**src/rtl/request_unit_pkg.sv**
```systemverilog
// Shared types for the request sequencer: data word and request-state encoding.
// Imported by the interface and the sequencer.
package request_unit_pkg;

    typedef logic [31:0] word_t;

    typedef enum logic [1:0] {
        FETCH  = 2'd0,
        DECODE = 2'd1,
        MEM    = 2'd2,
        HALTED = 2'd3
    } reqstate_t;

    // Reference only: the PC register itself lives in the datapath.
    localparam word_t PC_RESET = 32'h0000_0000;

endpackage

```
**src/rtl/request_unit_if.sv**
```systemverilog
// Signal bundle between the request sequencer and its neighbours
// (instruction/data memory ports, control_unit decode, commit strobes).
interface request_unit_if;
    import request_unit_pkg::*;

    word_t iload;
    logic  ihit;
    logic  dhit;
    logic  cu_dREN;
    logic  cu_dWEN;
    logic  cu_halt;
    word_t instruction;
    logic  imemREN;
    logic  dmemREN;
    logic  dmemWEN;
    logic  pc_en;
    logic  reg_commit;
    logic  halt;
    logic  err;
    word_t retired;

    modport ru (
        input  iload, ihit, dhit, cu_dREN, cu_dWEN, cu_halt,
        output instruction, imemREN, dmemREN, dmemWEN, pc_en, reg_commit,
               halt, err, retired
    );

    modport tb (
        output iload, ihit, dhit, cu_dREN, cu_dWEN, cu_halt,
        input  instruction, imemREN, dmemREN, dmemWEN, pc_en, reg_commit,
               halt, err, retired
    );

endinterface

```
**src/rtl/request_unit.sv**
```systemverilog
// Fetch/decode/memory request sequencer feeding control_unit and the caches;
// issues commit strobes, counts retired instructions, keeps sticky halt/err.
//
// state  | meaning
// FETCH  | imemREN held until ihit, word latched into instruction
// DECODE | cu_* valid; commit ALU op, go to MEM, or halt
// MEM    | dmemREN/dmemWEN held until dhit, commit on the hit cycle
// HALTED | idle until reset
module request_unit
    import request_unit_pkg::*;
#(
    parameter logic [15:0] MAX_WAIT = 16'd1024
) (
    input logic       CLK,
    input logic       RST,
    request_unit_if.ru ruif
);

    reqstate_t   state, next_state;
    word_t       instruction_q;
    word_t       retired_q;
    logic        halt_q;
    logic        err_q;
    logic [15:0] wait_q;
    logic [15:0] wait_inc;

    logic timeout_hit;
    logic load_instr;
    logic commit;
    logic set_halt;
    logic set_err;
    logic imem_ren;
    logic dmem_ren;
    logic dmem_wen;

    always_ff @(posedge CLK) begin
        if (RST) begin
            state         <= FETCH;
            instruction_q <= '0;
            retired_q     <= '0;
            halt_q        <= 1'b0;
            err_q         <= 1'b0;
            wait_q        <= '0;
        end else begin
            state <= next_state;
            if (load_instr)
                instruction_q <= ruif.iload;
            if (set_halt || set_err)
                halt_q <= 1'b1;
            if (set_err)
                err_q <= 1'b1;
            if (commit && (retired_q != '1))
                retired_q <= retired_q + 32'd1;
            // Counter only runs while a request is outstanding in the same state.
            if (next_state != state)
                wait_q <= '0;
            else if ((state == FETCH) || (state == MEM))
                wait_q <= wait_inc;
            else
                wait_q <= '0;
        end
    end

    assign wait_inc    = wait_q + 16'd1;
    assign timeout_hit = (MAX_WAIT != 16'd0) && (wait_inc == MAX_WAIT);

    always_comb begin
        next_state = state;
        load_instr = 1'b0;
        commit     = 1'b0;
        set_halt   = 1'b0;
        set_err    = 1'b0;
        imem_ren   = 1'b0;
        dmem_ren   = 1'b0;
        dmem_wen   = 1'b0;

        case (state)
            FETCH: begin
                imem_ren = 1'b1;
                if (ruif.ihit) begin
                    load_instr = 1'b1;
                    next_state = DECODE;
                end else if (timeout_hit) begin
                    set_err    = 1'b1;
                    next_state = HALTED;
                end
            end
            DECODE: begin
                // Halt takes priority over any memory request from the same word.
                if (ruif.cu_halt) begin
                    set_halt   = 1'b1;
                    next_state = HALTED;
                end else if (ruif.cu_dREN || ruif.cu_dWEN) begin
                    next_state = MEM;
                end else begin
                    commit     = 1'b1;
                    next_state = FETCH;
                end
            end
            MEM: begin
                dmem_ren = ruif.cu_dREN;
                dmem_wen = ruif.cu_dWEN;
                if (ruif.dhit) begin
                    commit     = 1'b1;
                    next_state = FETCH;
                end else if (timeout_hit) begin
                    set_err    = 1'b1;
                    next_state = HALTED;
                end
            end
            HALTED: begin
                next_state = HALTED;
            end
            default: begin
                next_state = FETCH;
            end
        endcase

        // Reset suppresses every request and strobe, including a same-cycle dhit.
        if (RST) begin
            next_state = FETCH;
            load_instr = 1'b0;
            commit     = 1'b0;
            set_halt   = 1'b0;
            set_err    = 1'b0;
            imem_ren   = 1'b0;
            dmem_ren   = 1'b0;
            dmem_wen   = 1'b0;
        end
    end

    assign ruif.instruction = instruction_q;
    assign ruif.imemREN     = imem_ren;
    assign ruif.dmemREN     = dmem_ren;
    assign ruif.dmemWEN     = dmem_wen;
    assign ruif.pc_en       = commit;
    assign ruif.reg_commit  = commit;
    assign ruif.halt        = halt_q;
    assign ruif.err         = err_q;
    assign ruif.retired     = retired_q;

endmodule
```
**src/flat_wrapper.sv**
```systemverilog
// flat-port wrapper written by rule: the top's interface ports become plain ports
module request_unit_flat import request_unit_pkg::*;
#(
    parameter logic [15:0] MAX_WAIT = 16'd1024
)
  (CLK, RST, ruif_iload, ruif_ihit, ruif_dhit, ruif_cu_dREN, ruif_cu_dWEN, ruif_cu_halt, ruif_instruction, ruif_imemREN, ruif_dmemREN, ruif_dmemWEN, ruif_pc_en, ruif_reg_commit, ruif_halt, ruif_err, ruif_retired);
  request_unit_if ruif_i ();
  input logic CLK;
  input logic RST;
  input wire logic [$bits(ruif_i.iload)-1:0] ruif_iload;
  input wire logic [$bits(ruif_i.ihit)-1:0] ruif_ihit;
  input wire logic [$bits(ruif_i.dhit)-1:0] ruif_dhit;
  input wire logic [$bits(ruif_i.cu_dREN)-1:0] ruif_cu_dREN;
  input wire logic [$bits(ruif_i.cu_dWEN)-1:0] ruif_cu_dWEN;
  input wire logic [$bits(ruif_i.cu_halt)-1:0] ruif_cu_halt;
  output wire logic [$bits(ruif_i.instruction)-1:0] ruif_instruction;
  output wire logic [$bits(ruif_i.imemREN)-1:0] ruif_imemREN;
  output wire logic [$bits(ruif_i.dmemREN)-1:0] ruif_dmemREN;
  output wire logic [$bits(ruif_i.dmemWEN)-1:0] ruif_dmemWEN;
  output wire logic [$bits(ruif_i.pc_en)-1:0] ruif_pc_en;
  output wire logic [$bits(ruif_i.reg_commit)-1:0] ruif_reg_commit;
  output wire logic [$bits(ruif_i.halt)-1:0] ruif_halt;
  output wire logic [$bits(ruif_i.err)-1:0] ruif_err;
  output wire logic [$bits(ruif_i.retired)-1:0] ruif_retired;
  assign ruif_i.iload = ruif_iload;
  assign ruif_i.ihit = ruif_ihit;
  assign ruif_i.dhit = ruif_dhit;
  assign ruif_i.cu_dREN = ruif_cu_dREN;
  assign ruif_i.cu_dWEN = ruif_cu_dWEN;
  assign ruif_i.cu_halt = ruif_cu_halt;
  assign ruif_instruction = ruif_i.instruction;
  assign ruif_imemREN = ruif_i.imemREN;
  assign ruif_dmemREN = ruif_i.dmemREN;
  assign ruif_dmemWEN = ruif_i.dmemWEN;
  assign ruif_pc_en = ruif_i.pc_en;
  assign ruif_reg_commit = ruif_i.reg_commit;
  assign ruif_halt = ruif_i.halt;
  assign ruif_err = ruif_i.err;
  assign ruif_retired = ruif_i.retired;
  request_unit #(.MAX_WAIT(MAX_WAIT)) u_core (.CLK(CLK), .RST(RST), .ruif(ruif_i));
endmodule
```
**config.mk**
```make
export PLATFORM = ihp-sg13g2
export DESIGN_NAME = request_unit_flat
export DESIGN_NICKNAME = d
export VERILOG_FILES = /design/src/rtl/request_unit_pkg.sv /design/src/rtl/request_unit_if.sv /design/src/rtl/request_unit.sv /design/src/flat_wrapper.sv
export SDC_FILE = /design/constraint.sdc
export NUM_CORES = 1
export LEC_CHECK = 0
export BUFFER_PORTS_ARGS = -buffer_cell sg13g2_buf_4
export CAP_MARGIN = 30
export CORE_ASPECT_RATIO = 1.4
export CORE_MARGIN = 17
export CORE_UTILIZATION = 50
export CTS_CLUSTER_DIAMETER = 100
export DETAILED_ROUTE_END_ITERATION = 10
export PLACE_DENSITY_LB_ADDON = 0.08
export SETUP_SLACK_MARGIN = 0.3
export SLEW_MARGIN = 20
export SYNTH_ARGS = -nofsm -noshare
export SYNTH_HDL_FRONTEND = slang
export SYNTH_SLANG_ARGS = --single-unit
```
**constraint.sdc**
```tcl
create_clock -name CLK -period 1.3 [get_ports CLK]
set_input_delay 0.26 -clock CLK [delete_from_list [all_inputs] [get_ports CLK]]
set_output_delay 0.26 -clock CLK [all_outputs]
set_load 0.005 [all_outputs]
```
==> results of run 1 <==
## final cells by class
cell class	count	area, um2
timing repair buffer	253	3310
tie	84	610
inverter	17	98.0
clock buffer	20	771
multi-input combinational	358	3690
sequential	84	4170
fill	630	3070
clock inverter	12	65.3
## routing by layer
metal / vias to the layer above / global-route usage / share of wire
Metal5: - / 0 / 0
Metal4: 0 / 0.00544 / 0.055
Metal3: 168 / 0.122 / 0.34
Metal2: 1996 / 0.296 / 0.61
Metal1: 2341 / - / -
## power groups by stage
| stage | clock [uW] | combinational [uW] | sequential, uW |
|---|---|---|---|
| floorplan | 0 | 192 | 3680 |
| global placement | 0 | 390 | 3690 |
| detailed placement | 0 | 399 | 3690 |
| CTS | 2760 | 462 | 3660 |
| global route | 2890 | 547 | 3660 |
| finish | 2740 | 505 | 3660 |
## metrics by stage
stage,setup TNS (ns),worst slack (ns)
after floorplan,0,0.00181
after global placement,-1.58,-0.121
after detailed placement,-1.97,-0.129
after CTS,-0.259,-0.101
after global routing,-3.65,-0.266
final,-1.12,-0.171
## worst register-to-register path, stage delays in order (launching register included)
cell and delay [ns]:
dfrbpq_1 0.17, or4_1 0.17, o21ai_1 0.20, buf_4 0.16, buf_1 0.08, buf_8 0.08, nand3_1 0.14, nor3_2 0.12
mux2_1 0.19
## Yosys cell counts (2+ instances only)
master | number | area, um2
dfrbpq_1 | 84 | 4120
or4_1 | 6 | 87.1
buf_4 | 3 | 43.5
or3_1 | 10 | 127
nor3_2 | 6 | 98.0
nand4_1 | 18 | 196
nor4_2 | 5 | 109
buf_2 | 12 | 109
and4_1 | 9 | 131
o21ai_1 | 54 | 490
buf_8 | 2 | 47.2
nand2_1 | 83 | 602
a21oi_1 | 20 | 181
xnor2_1 | 11 | 160
buf_1 | 22 | 160
nor2_1 | 39 | 283
or2_1 | 3 | 27.2
inv_1 | 17 | 92.5
nand2b_1 | 9 | 81.6
nor3_1 | 13 | 118
xor2_1 | 3 | 43.5
nor2b_1 | 15 | 136
mux2_1 | 11 | 200
nand3_1 | 21 | 191
and3_1 | 6 | 76.2
and2_1 | 8 | 72.6
a21o_1 | 2 | 25.4
## worst max-delay path by stage
stage,end,slack [ns],depth (start not counted)
2_1_floorplan,u_core.ruif.retired[20],0.002,6
5_1_grt,ruif_pc_en,-0.27,6
6_report,ruif_reg_commit,-0.17,6
3_5_place_dp,u_core.ruif.retired[25],-0.13,6
3_3_place_gp,u_core.ruif.retired[25],-0.12,6
4_1_cts,ruif_reg_commit,-0.10,6
## sequential cells by signal (all words and copies together), names as in the netlist
signal	flops
u_core.ruif.err	1
u_core.ruif.halt	1
u_core.ruif.instruction	32
u_core.ruif.retired	32
u_core.state	2
u_core.wait_q	16
## cell usage in the layout, fill, tap and decap left out, types with 7 or more instances in the layout
| cell | count |
|---|---|
| buf_4 | 109 |
| tiehi | 84 |
| nand2_1 | 81 |
| buf_1 | 73 |
| dfrbpq_1 | 55 |
| o21ai_1 | 54 |
| buf_2 | 38 |
| buf_8 | 36 |
| dfrbpq_2 | 29 |
| inv_1 | 28 |
| nor2_1 | 25 |
| nand3_1 | 21 |
| nand4_1 | 18 |
| buf_16 | 17 |
| nor3_2 | 15 |
| nor2b_1 | 15 |
| nor2_2 | 14 |
| a21oi_1 | 14 |
| xnor2_1 | 11 |
| mux2_1 | 11 |
| or3_1 | 10 |
| nand2b_1 | 8 |
| and4_1 | 8 |
| and2_1 | 7 |
## repair_timing
| action | CTS | global route |
|---|---|---|
| hold buffers | 0 | 0 |
| pin swaps | 44 | 23 |
| setup buffers | 54 | 10 |
| gates resized for setup | 67 | 58 |
| setup endpoints to repair | 96 | 108 |
## cell families after synthesis
group / share of synthesized area
AOI/OAI and AO/OA: 0.0893
and+or+nand+nor: 0.293
buffers and inverters: 0.0559
muxes: 0.0271
DFF: 0.509
other: 0.000897
xor gates and xnor gates: 0.0251
==> key figures, run 1 <==
Synth
  • Sequential area share after synthesis: 0.509
  • Yosys warnings: 1
  • Post-synthesis cell type count: 34
  • Mapped Area: between 8000 and 9000 um2
  • Syn_area_per_cell: 16.2 um2
  • Gate count of the mapped netlist: 499
  • Seq cells post-synth: 84
  • Most used DFF post-synth: dfrbpq_1

Placement
  • Cells after DPL: 732
  • GPL Wtd Cong: approximately 0.56
  • Placed cell areas: approximately 11000 um2
  • Dpl hpwl: 13800 um
  • Buffers on Ports: between 100 and 150

Timing
  • Hold_ws: 0.120 ns
  • Final Hold Fails: 0
  • Max-fanout violation count: 1
  • RSZ-0062 raised after global routing: yes
  • Worst Tran Pin Value: 0.240 ns
  • Setup violations, final: 19
  • Slew HR: 0.904
  • Fin worst setup slack: -0.171 ns
  • Final period util: 1.13
  • Pins Over Slew Limit: 0
  • Worst Skew: 0.0157 ns
  • Fmax achieved: about 0.68 GHz
  • Final Critical Period: around 1.5 ns

Route
  • Via-to-Cell Ratio: 5.44
  • WL Metal2: 11600 um
  • DR WL Metal4: 1060 um
  • Via Count: 4505
  • TritonRoute pass-1 iters: 4
  • Wire per inst: around 23 um
  • DRT iter0 DRCs: 451
  • Wire length on Metal3: 6500 um
  • WL final: about 19000 um
  • Post-route ant nets: 0
  • DRC violations left: 0

Die
  • Die area: 26100 um2
  • Die W: 141 um
  • Starting Density: 0.513
  • CORE AREA: 15800 um2
  • DIE HEIGHT: 184 um
  • Tap cells: 0
  • Cell Rows: 39
  • IO Pins: 110

Worst setup path
  • Crit. Startpoint: u_core.state[1]
  • CP top delay family: buffers and inverters
  • Crit start category: register
  • Path depth of the worst reg2reg path: 8
  • CP max stage delay: ~0.20 ns
  • Req. time, crit path: 1.04 ns
  • Worst setup EP type: output port
  • Crit-path cells: or4_1 > o21ai_1 > buf_4 > nand2_2 > inv_4 > buf_8
  • Worst Path Max Fanout: 2
  • FF-to-FF End: u_core.ruif.retired[5]
  • Crit Path Category: register to output port
  • Crit path buf inv count: 3
  • Reg2Reg Launch Point: u_core.state[1]
  • Reg-to-reg slack, setup: -0.14 ns
  • Worst Path Arrival: 1.21 ns
  • Slowest stage cell, crit path: o21ai_1

Worst hold path
  • Hold Crit Start: ruif_iload[23]
  • Hold depth: 3
  • Hold-critical path endpoint: u_core.ruif.instruction[23]
  • Worst min-delay path category: primary input to register

Layout
  • Antenna Cells: 0
  • Finished Cell Area: 12700 um2
  • Post-route insts no fill: 828
  • Area Overhead vs Synth: 57.1%
  • Final #Nets: 854
  • Final core utilization: 0.805
  • Share of cells above drive strength 1: 0.337

Clock network
  • CTS tree: built
  • Clock-pin slew on the worst setup and hold paths: 0.03 ns
  • Root Buffer: buf_8
  • Clock sink total: 84
  • CTS Buf Count: 17
  • Clk Latency, worst-skew pair: roughly 0.31 ns
  • Clk buf depth: 2
  • Max H-tree Level: 4

Global routing
  • Pin count of the biggest net entering global routing: 17
  • Total GRT Usage: 0.101
  • Antenna violations before repair: 0
  • First-pass GRT wire length: a little under 30000 um
  • Grt ovf: 0
  • Vias in the first global route: between 4000 and 5000

Power and ir drop
  • Leakage: 0.310 uW
  • Total power: 6900 uW
  • Clk pwr share: 0.397
  • Sw Share: 0.160
  • Total power per unit cell area: 543 nW/um2
  • NetSw: 1110 uW
  • Peak supply drop: 9210 uV
  • Sequential fraction of design power: 0.530
  • Combinational share of power: 0.073
  • Internal power: roughly 5800 uW

Run
  • Max Cap Violations: 0

Status
  • Outcome: finished, violations left
  • Violations in the final reports: max-fanout violations, negative setup slack
(Power assumes the default switching activity.)
==> run 2, diff against run 1 <==
--- a/config.mk
+++ b/config.mk
@@ -5,11 +5,12 @@
 export SDC_FILE = /design/constraint.sdc
 export NUM_CORES = 1
 export LEC_CHECK = 0
+export ABC_AREA = 1
 export BUFFER_PORTS_ARGS = -buffer_cell sg13g2_buf_4
 export CAP_MARGIN = 30
 export CORE_ASPECT_RATIO = 1.4
 export CORE_MARGIN = 17
-export CORE_UTILIZATION = 50
+export CORE_UTILIZATION = 49
 export CTS_CLUSTER_DIAMETER = 100
 export DETAILED_ROUTE_END_ITERATION = 10
 export PLACE_DENSITY_LB_ADDON = 0.08
==> run 2 against run 1 <==
  * Via count up 11%
  * Highest routed layer unchanged
  * Largest cell class is now non-clock buffers
  * Critical path depth grew 8
  * Combinational power grew 29%
  * Clock skew down 0.011 ns
  * The flow still finishes with violations (max-fanout violations, negative setup slack)
  * Area after synthesis is 6.4% lower
==> key figures, run 2 <==
Status
  • Outcome: finished, violations left (unchanged)
  • Violations in the final reports: max-fanout violations, negative setup slack (unchanged)

Route
  • DRT iter0 DRCs: 420 (was 451)
  • DRC violations left: 0 (unchanged)
  • Wire length on Metal3: 7570 um (was 6500 um)
  • DR WL Metal4: 1730 um (was 1060 um)
  • Wire per inst: 25.6 um (was 23.2 um)
  • WL final: 23000 um (was 19200 um)
  • TritonRoute pass-1 iters: 5 (was 4)
  • WL Metal2: 13700 um (was 11600 um)
  • Via-to-Cell Ratio: 5.55 (was 5.44)
  • Post-route ant nets: 0 (unchanged)
  • Via Count: 4987 (was 4505)

Placement
  • Buffers on Ports: 109 (unchanged)
  • GPL Wtd Cong: 0.539 (was 0.555)
  • Dpl hpwl: 13100 um (was 13800 um)
  • Pre-CTS setup slack: -0.497 ns (was -0.129 ns)
  • Placed cell areas: 10600 um2 (was 10700 um2)

Synth
  • Area leader, netlist: dfrbpq_1 (unchanged)
  • Seq cells post-synth: 84 (unchanged)
  • Commonest cells in the netlist: dfrbpq_1, inv_1, nand3_1, o21ai_1, nand2_1 (was dfrbpq_1, nand2_1, o21ai_1)
  • Synth top area cells: dfrbpq_1, nand3_1, o21ai_1, inv_1, nand2_1 (was dfrbpq_1, nand2_1, o21ai_1, nor2_1, mux2_1)
  • Count leader, synth: dfrbpq_1 (unchanged)
  • Yosys warnings: 1 (unchanged)
  • Yosys top cell area share: 0.543 (was 0.509)
  • Sequential area share after synthesis: 0.543 (was 0.509)
  • Gate count of the mapped netlist: 479 (was 499)
  • Syn_area_per_cell: 15.8 um2 (was 16.2 um2)
  • Mapped Area: 7570 um2 (was 8090 um2)
  • Post-synthesis cell type count: 29 (was 34)
  • Most used DFF post-synth: dfrbpq_1 (unchanged)

Timing
  • Final Critical Period: 2.15 ns (was 1.47 ns)
  • Worst Skew: 0.00444 ns (was 0.0157 ns)
  • Slew HR: 0.914 (was 0.904)
  • Fmax achieved: 0.464 GHz (was 0.680 GHz)
  • Max-fanout violation count: 1 (unchanged)
  • Fin worst setup slack: -0.855 ns (was -0.171 ns)
  • RSZ-0062 raised after global routing: yes (unchanged)
  • Worst Tran Pin Value: 0.215 ns (was 0.240 ns)
  • Pins Over Slew Limit: 0 (unchanged)
  • Setup violations, final: 54 (was 19)
  • Final period util: 1.66 (was 1.13)
  • Final Hold Fails: 0 (unchanged)

Global routing
  • First-pass GRT wire length: 31000 um (was 29500 um)
  • Antenna violations before repair: 0 (unchanged)
  • Vias in the first global route: 4561 (was 4374)
  • Pin count of the biggest net entering global routing: 17 (unchanged)
  • Total GRT Usage: 0.110 (was 0.101)
  • Grt ovf: 0 (unchanged)

Power and ir drop
  • Sequential fraction of design power: 0.517 (was 0.530)
  • Leakage: 0.259 uW (was 0.310 uW)
  • Internal power: 5860 uW (was 5800 uW)
  • NetSw: 1200 uW (was 1110 uW)
  • Peak supply drop: 8140 uV (was 9210 uV)
  • Total power per unit cell area: 531 nW/um2 (was 543 nW/um2)
  • Sw Share: 0.170 (was 0.160)
  • Combinational share of power: 0.092 (was 0.073)
  • Clk pwr share: 0.391 (was 0.397)

Clock network
  • Hold Buf Count CTS: 0 (unchanged)
  • CTS tree: built (unchanged)
  • Clk buf depth: 2 (unchanged)
  • Clock-pin slew on the worst setup and hold paths: 0.03 ns (about the same)
  • Clk Latency, worst-skew pair: 0.30 ns (was 0.31 ns)
  • Root Buffer: buf_8 (unchanged)
  • CTS Buf Count: 17 (unchanged)
  • Clock sink total: 84 (unchanged)
  • Max H-tree Level: 4 (unchanged)

Worst hold path
  • Worst min-delay path category: primary input to register (unchanged)

Die
  • Die W: 139 um (was 141 um)
  • Starting Density: 0.504 (was 0.513)
  • Cell Rows: 38 (was 39)
  • Die area: 25200 um2 (was 26100 um2)
  • DIE HEIGHT: 181 um (was 184 um)
  • Tap cells: 0 (unchanged)
  • CORE AREA: 15000 um2 (was 15800 um2)
  • IO Pins: 110 (unchanged)

Layout
  • Most frequent cells in the layout: buf_1, buf_4, tiehi, inv_1, dfrbpq_1 (was buf_4, tiehi, nand2_1, buf_1, dfrbpq_1)
  • Share of cells above drive strength 1: 0.341 (was 0.337)
  • Antenna Cells: 0 (unchanged)
  • Most common cell after layout, fill and taps aside: buf_1 (was buf_4)
  • Finished Cell Area: 13300 um2 (was 12700 um2)
  • Area Overhead vs Synth: 75.6% (was 57.1%)
  • Final #Nets: 928 (was 854)

Worst setup path
  • Worst Path Max Fanout: 8 (was 2)
  • Req. time, crit path: 1.45 ns (was 1.04 ns)
  • Worst Path Arrival: 2.31 ns (was 1.21 ns)
  • Worst setup EP type: register (was output port)
  • Crit start category: register (unchanged)
  • Crit Path Category: register to register (was register to output port)

Run
  • Max Cap Violations: 0 (unchanged)
==> run 2: changes by cell type in the layout (fill, tap and decap cells not counted), sizes merged, moves of 6 or more <==
| cell | previous run | this run |
|---|---|---|
| a21oi | 20 | 27 |
| and4 | 9 | 0 |
| buf | 273 | 345 |
| inv | 29 | 91 |
| mux2 | 12 | 0 |
| nand2 | 84 | 47 |
| nand3 | 21 | 49 |
| nand4 | 18 | 7 |
| nor2 | 39 | 33 |
| nor2b | 15 | 9 |
| nor3 | 19 | 36 |
| or3 | 10 | 0 |
| or4 | 6 | 0 |
==> run 2: cells by family after synthesis <==
group / Yosys count / share of synthesized area
and+or+nand+nor: 203 / 0.246
buffers and inverters: 99 / 0.0879
DFF: 84 / 0.543
AOI/OAI and AO/OA: 78 / 0.0949
xor gates and xnor gates: 14 / 0.0268
other: 1 / 0.000958
==> run 2: worst max-delay path: stages, from the launching register on <==
cell and delay [ns]:
dfrbpq_2 0.19, nand2_2 0.07, nor3_2 0.11, nand4_1 0.22
nor3_2 0.15, nand4_1 0.21, nor3_2 0.17, nand3_1 0.19
nand3_1 0.09, nand2_2 0.07, nand2_2 0.04, nand3_1 0.17
buf_8 0.15, buf_8 0.08, nor3_2 0.10
==> run 2: cell type report <==
cell class / instances / area, um2
Multi-Input combinational cell: 295 / 3130
Inverter: 79 / 457
Sequential cell: 84 / 4130
Clock inverter: 12 / 65.3
Timing Repair Buffer: 328 / 4150
Clock buffer: 17 / 749
Fill cell: 420 / 1730
Tie cell: 84 / 610
==> run 2: final timing paths <==
path                          startpoint                           to  slack (ns)  cells past startpoint
min                       ruif_iload[19]  u_core.ruif.instruction[19]        0.13                      3
max                     u_core.wait_q[0]             u_core.wait_q[4]       -0.85                     14
max reg2reg             u_core.wait_q[0]             u_core.wait_q[4]       -0.85                     14
min reg2reg  u_core.ruif.instruction[19]  u_core.ruif.instruction[19]        0.29                      2
==> run 2: per-layer routing <==
| metal | track usage | part of all wire | vias up |
|---|---|---|---|
| Metal1 | - | - | 2381 |
| Metal3 | 0.126 | 0.33 | 250 |
| Metal4 | 0.00818 | 0.075 | 0 |
| Metal2 | 0.331 | 0.60 | 2356 |
| Metal5 | 0 | 0 | - |
==> run 2: repair_timing <==
item                       in CTS  in global routing
setup buffers                  71                 27
gates resized for setup        83                 84
setup endpoints to repair      84                100
gates cloned                    0                  0
pin swaps                      23                 27
==> run 2: through the flow <==
| stage | instances | setup TNS (ns) | total power (uW) | utilization | hold WS [ns] |
|---|---|---|---|---|---|
| 3_3_place_gp | 772 | -19.05 | 4090 | 0.708 | 0.284 |
| 3_5_place_dp | 772 | -21.71 | 4110 | 0.708 | 0.288 |
| 4_1_cts | 872 | -22.34 | 6950 | 0.841 | 0.113 |
| 6_report | 899 | -34.71 | 7070 | 0.885 | 0.130 |
| 5_1_grt | 899 | -41.57 | 7250 | 0.885 | 0.106 |
| 2_1_floorplan | 562 | -22.66 | 3860 | - | 0.258 |
==> run 2: power groups by stage <==
stage | sequential, uW | clock, uW | combinational, uW
final | 3660 | 2760 | 649
after global routing | 3660 | 2900 | 692
after CTS | 3650 | 2760 | 542
after detailed placement | 3680 | 0 | 424
after global placement | 3680 | 0 | 415
after floorplan | 3680 | 0 | 182
==> run 3, diff against run 2 <==
--- a/config.mk
+++ b/config.mk
@@ -5,14 +5,14 @@
 export SDC_FILE = /design/constraint.sdc
 export NUM_CORES = 1
 export LEC_CHECK = 0
-export ABC_AREA = 1
 export BUFFER_PORTS_ARGS = -buffer_cell sg13g2_buf_4
 export CAP_MARGIN = 30
 export CORE_ASPECT_RATIO = 1.4
 export CORE_MARGIN = 17
-export CORE_UTILIZATION = 49
+export CORE_UTILIZATION = 55
 export CTS_CLUSTER_DIAMETER = 100
 export DETAILED_ROUTE_END_ITERATION = 10
+export GPL_TIMING_DRIVEN = 0
 export PLACE_DENSITY_LB_ADDON = 0.08
 export SETUP_SLACK_MARGIN = 0.3
 export SLEW_MARGIN = 20
==> constraint.sdc (replaced) <==
create_clock -name CLK -period 2.6 [get_ports CLK]
set_input_delay 0.52 -clock CLK [delete_from_list [all_inputs] [get_ports CLK]]
set_output_delay 0.52 -clock CLK [all_outputs]
set_load 0.005 [all_outputs]
==> run 3 against run 2 <==
  * The flow finishes with violations (max-fanout violations)
  * Worst setup slack better by 1.3 ns
  * Non-clock buffer count down 159
  * Via count down 17%
  * Routed wire length decreased by 24%
  * Hold slack improved by 0.16 ns
  * Critical path depth shrank 4
  * Critical path type is now register to output port
  * Critical endpoint is now ruif_reg_commit
==> key figures, run 3 (synthesis gave the netlist of run 1 again) <==
Timing
  • Final period util: 0.822
  • Worst Tran Pin Value: 0.274 ns (was 0.215 ns)
  • Hold_ws: 0.295 ns (was 0.130 ns)
  • Setup violations, final: 0 (was 54)
  • Setup TNS: 0 ns (was -34.71 ns)
  • Worst Skew: 0.00791 ns (was 0.00444 ns)
  • Fmax achieved: 0.468 GHz
  • Pins Over Slew Limit: 0 (unchanged)
  • Final Critical Period: around 2.1 ns
  • Max-fanout violation count: 1 (unchanged)
  • RSZ-0062 raised after global routing: no (was yes)
  • Final Hold Fails: 0 (unchanged)
  • Slew HR: 0.891 (was 0.914)

Global routing
  • Total GRT Usage: 0.101 (was 0.110)
  • Pin count of the biggest net entering global routing: 17 (unchanged)
  • First-pass GRT wire length: 26900 um (was 31000 um)
  • Vias in the first global route: 3973 (was 4561)
  • Most crowded layer after global routing: Metal2 (unchanged)
  • Metal3 usage: 0.126 (about the same)
  • Grt ovf: 0 (unchanged)
  • Metal4 Use GR: 0.00470 (was 0.00818)
  • Antenna violations before repair: 0 (unchanged)
  • GR Layer Usage Metal2: 0.289 (was 0.331)

Die
  • Die area: 24200 um2 (was 25200 um2)
  • CORE AREA: 14200 um2 (was 15000 um2)
  • DIE HEIGHT: 177 um (was 181 um)
  • Tap cells: 0 (unchanged)
  • Die W: 136 um (was 139 um)
  • IO Pins: 110 (unchanged)
  • Starting Density: 0.568 (was 0.504)
  • Cell Rows: 37 (was 38)

Worst setup path
  • Worst setup EP type: output port (was register)
  • Crit Path Category: register to output port (was register to register)
  • Crit start category: register (unchanged)
  • Slowest stage cell, crit path: or4_1 (was nand4_1)
  • Reg-to-reg slack, setup: 0.86 ns (was -0.85 ns)
  • CP max stage delay: 0.22 ns (about the same)
  • Worst Path Arrival: 1.62 ns (was 2.31 ns)
  • Req. time, crit path: 2.08 ns (was 1.45 ns)
  • Worst Path Max Fanout: 8 (unchanged)
  • Crit-path cells: buf_8 > buf_1 > or4_1 > o21ai_1 > buf_2 > buf_2 > nand2_2 > inv_1 > buf_1 > buf_4 (was nand2_2 > nor3_2 > nand4_1 > nor3_2 > nand4_1 > nor3_2 > nand3_1 > nand3_1 > nand2_2 > nand2_2 > nand3_1 > buf_8 > buf_8 > nor3_2)

Layout
  • Most common cell after layout, fill and taps aside: buf_4 (was buf_1)
  • Share of cells above drive strength 1: 0.211 (was 0.341)
  • Antenna Cells: 0 (unchanged)
  • # fillers: 604 (was 420)
  • Area Overhead vs Synth: 38.9% (was 75.6%)
  • Final #Nets: 770 (was 928)
  • Most frequent cells in the layout: buf_4, dfrbpq_1, tiehi, nand2_1, o21ai_1 (was buf_1, buf_4, tiehi, inv_1, dfrbpq_1)

Status
  • Violations in the final reports: max-fanout violations (was max-fanout violations, negative setup slack)
  • Outcome: finished, violations left (unchanged)

Clock network
  • Clk buf depth: 2 (unchanged)
  • Clk Latency, worst-skew pair: 0.30 ns (about the same)
  • Max H-tree Level: 4 (unchanged)
  • CTS tree: built (unchanged)
  • Clock sink total: 84 (unchanged)
  • Clock-pin slew on the worst setup and hold paths: 0.03 ns (about the same)
  • Root Buffer: buf_8 (unchanged)
  • CTS Buf Count: 17 (unchanged)

Placement
  • Buffers on Ports: 108 (was 109)
  • GPL Wtd Cong: 0.577 (was 0.539)
  • Dpl hpwl: 13700 um (was 13100 um)

Power and ir drop
  • Peak supply drop: 4200 uV (was 8140 uV)
  • Leakage: 0.270 uW (was 0.259 uW)
  • Total power per unit cell area: 301 nW/um2 (was 531 nW/um2)

Route
  • DRC violations left: 0 (unchanged)
  • Wire per inst: 23.4 um (was 25.6 um)
  • WL final: 17400 um (was 23000 um)
  • DRT iter0 DRCs: 381 (was 420)
  • Via Count: 4155 (was 4987)
  • Post-route ant nets: 0 (unchanged)
  • Via-to-Cell Ratio: 5.61 (was 5.55)
  • TritonRoute pass-1 iters: 5 (unchanged)

Worst hold path
  • Worst min-delay path category: register to register (was primary input to register)

Run
  • Max Cap Violations: 0 (unchanged)
[run 3: cell count changes in the layout (fill, tap and decap cells not counted), moves of 11 or more]
cell	before	now
nor2_2	15	0
nand3_1	49	21
a21oi_2	14	0
buf_1	145	43
mux2_1	0	11
inv_1	82	29
nand2_1	26	83
nor3_2	31	6
nor2_1	18	39
buf_8	26	3
nand4_1	7	18
buf_16	30	16
buf_2	39	13
nand2_2	21	1
[run 3: power breakdown]
group,internal (uW),switching [uW]
clock network,934,418
logic,103,103
registers,1810,15.9
total,2850,537
[run 3: timing repair]
item,in CTS,in global routing
setup endpoints to repair,1,1
setup buffers,0,1
endpoints found under the hold margin,0,0
hold buffers,0,0
gates resized for setup,1,0
pin swaps,0,1
[run 3: area by class of cell]
class	instances	area [um2]	area share
clock inverter	12	65.3	0.00581
sequential	84	4120	0.366
multi-input combinational	358	3510	0.313
timing repair buffer	130	1730	0.154
buffer	39	359	0.0320
clock buffer	17	749	0.0667
tie	84	610	0.0543
inverter	17	92.5	0.00824
[run 3: worst max-delay path: cells and delay by family, from the launching register on]
kind	cells	cell delay [ns]
buffers and inverters	7	0.70
and+or+nand+nor	2	0.31
DFF	1	0.18
AOI/OAI and AO/OA	1	0.12
[run 3: stage by stage]
step	worst slack [ns]	instance area, um2	util	total power (uW)	cells
5_1_grt	0.345	11200	0.789	3470	741
2_1_floorplan	0.920	8690	-	1920	582
4_1_cts	0.364	11200	0.789	3400	740
3_3_place_gp	0.640	10300	0.721	2030	690
6_report	0.464	11200	0.789	3380	741
3_5_place_dp	0.453	10400	0.732	2040	711
[run 3: worst paths after layout]
check,endpoint,startpoint,cells after the start
setup / recovery,ruif_reg_commit,u_core.state[1],10
hold / removal,u_core.ruif.instruction[18],u_core.ruif.instruction[18],2
setup reg to reg,u_core.ruif.retired[30],u_core.state[1],11
hold reg to reg,u_core.ruif.instruction[18],u_core.ruif.instruction[18],2
[run 3: metal layers]
layer	vias to the layer above	routed length [um]
Metal2	1825	9970
Metal3	168	6200
Metal5	-	7
Metal4	4	1180
Metal1	2158	-
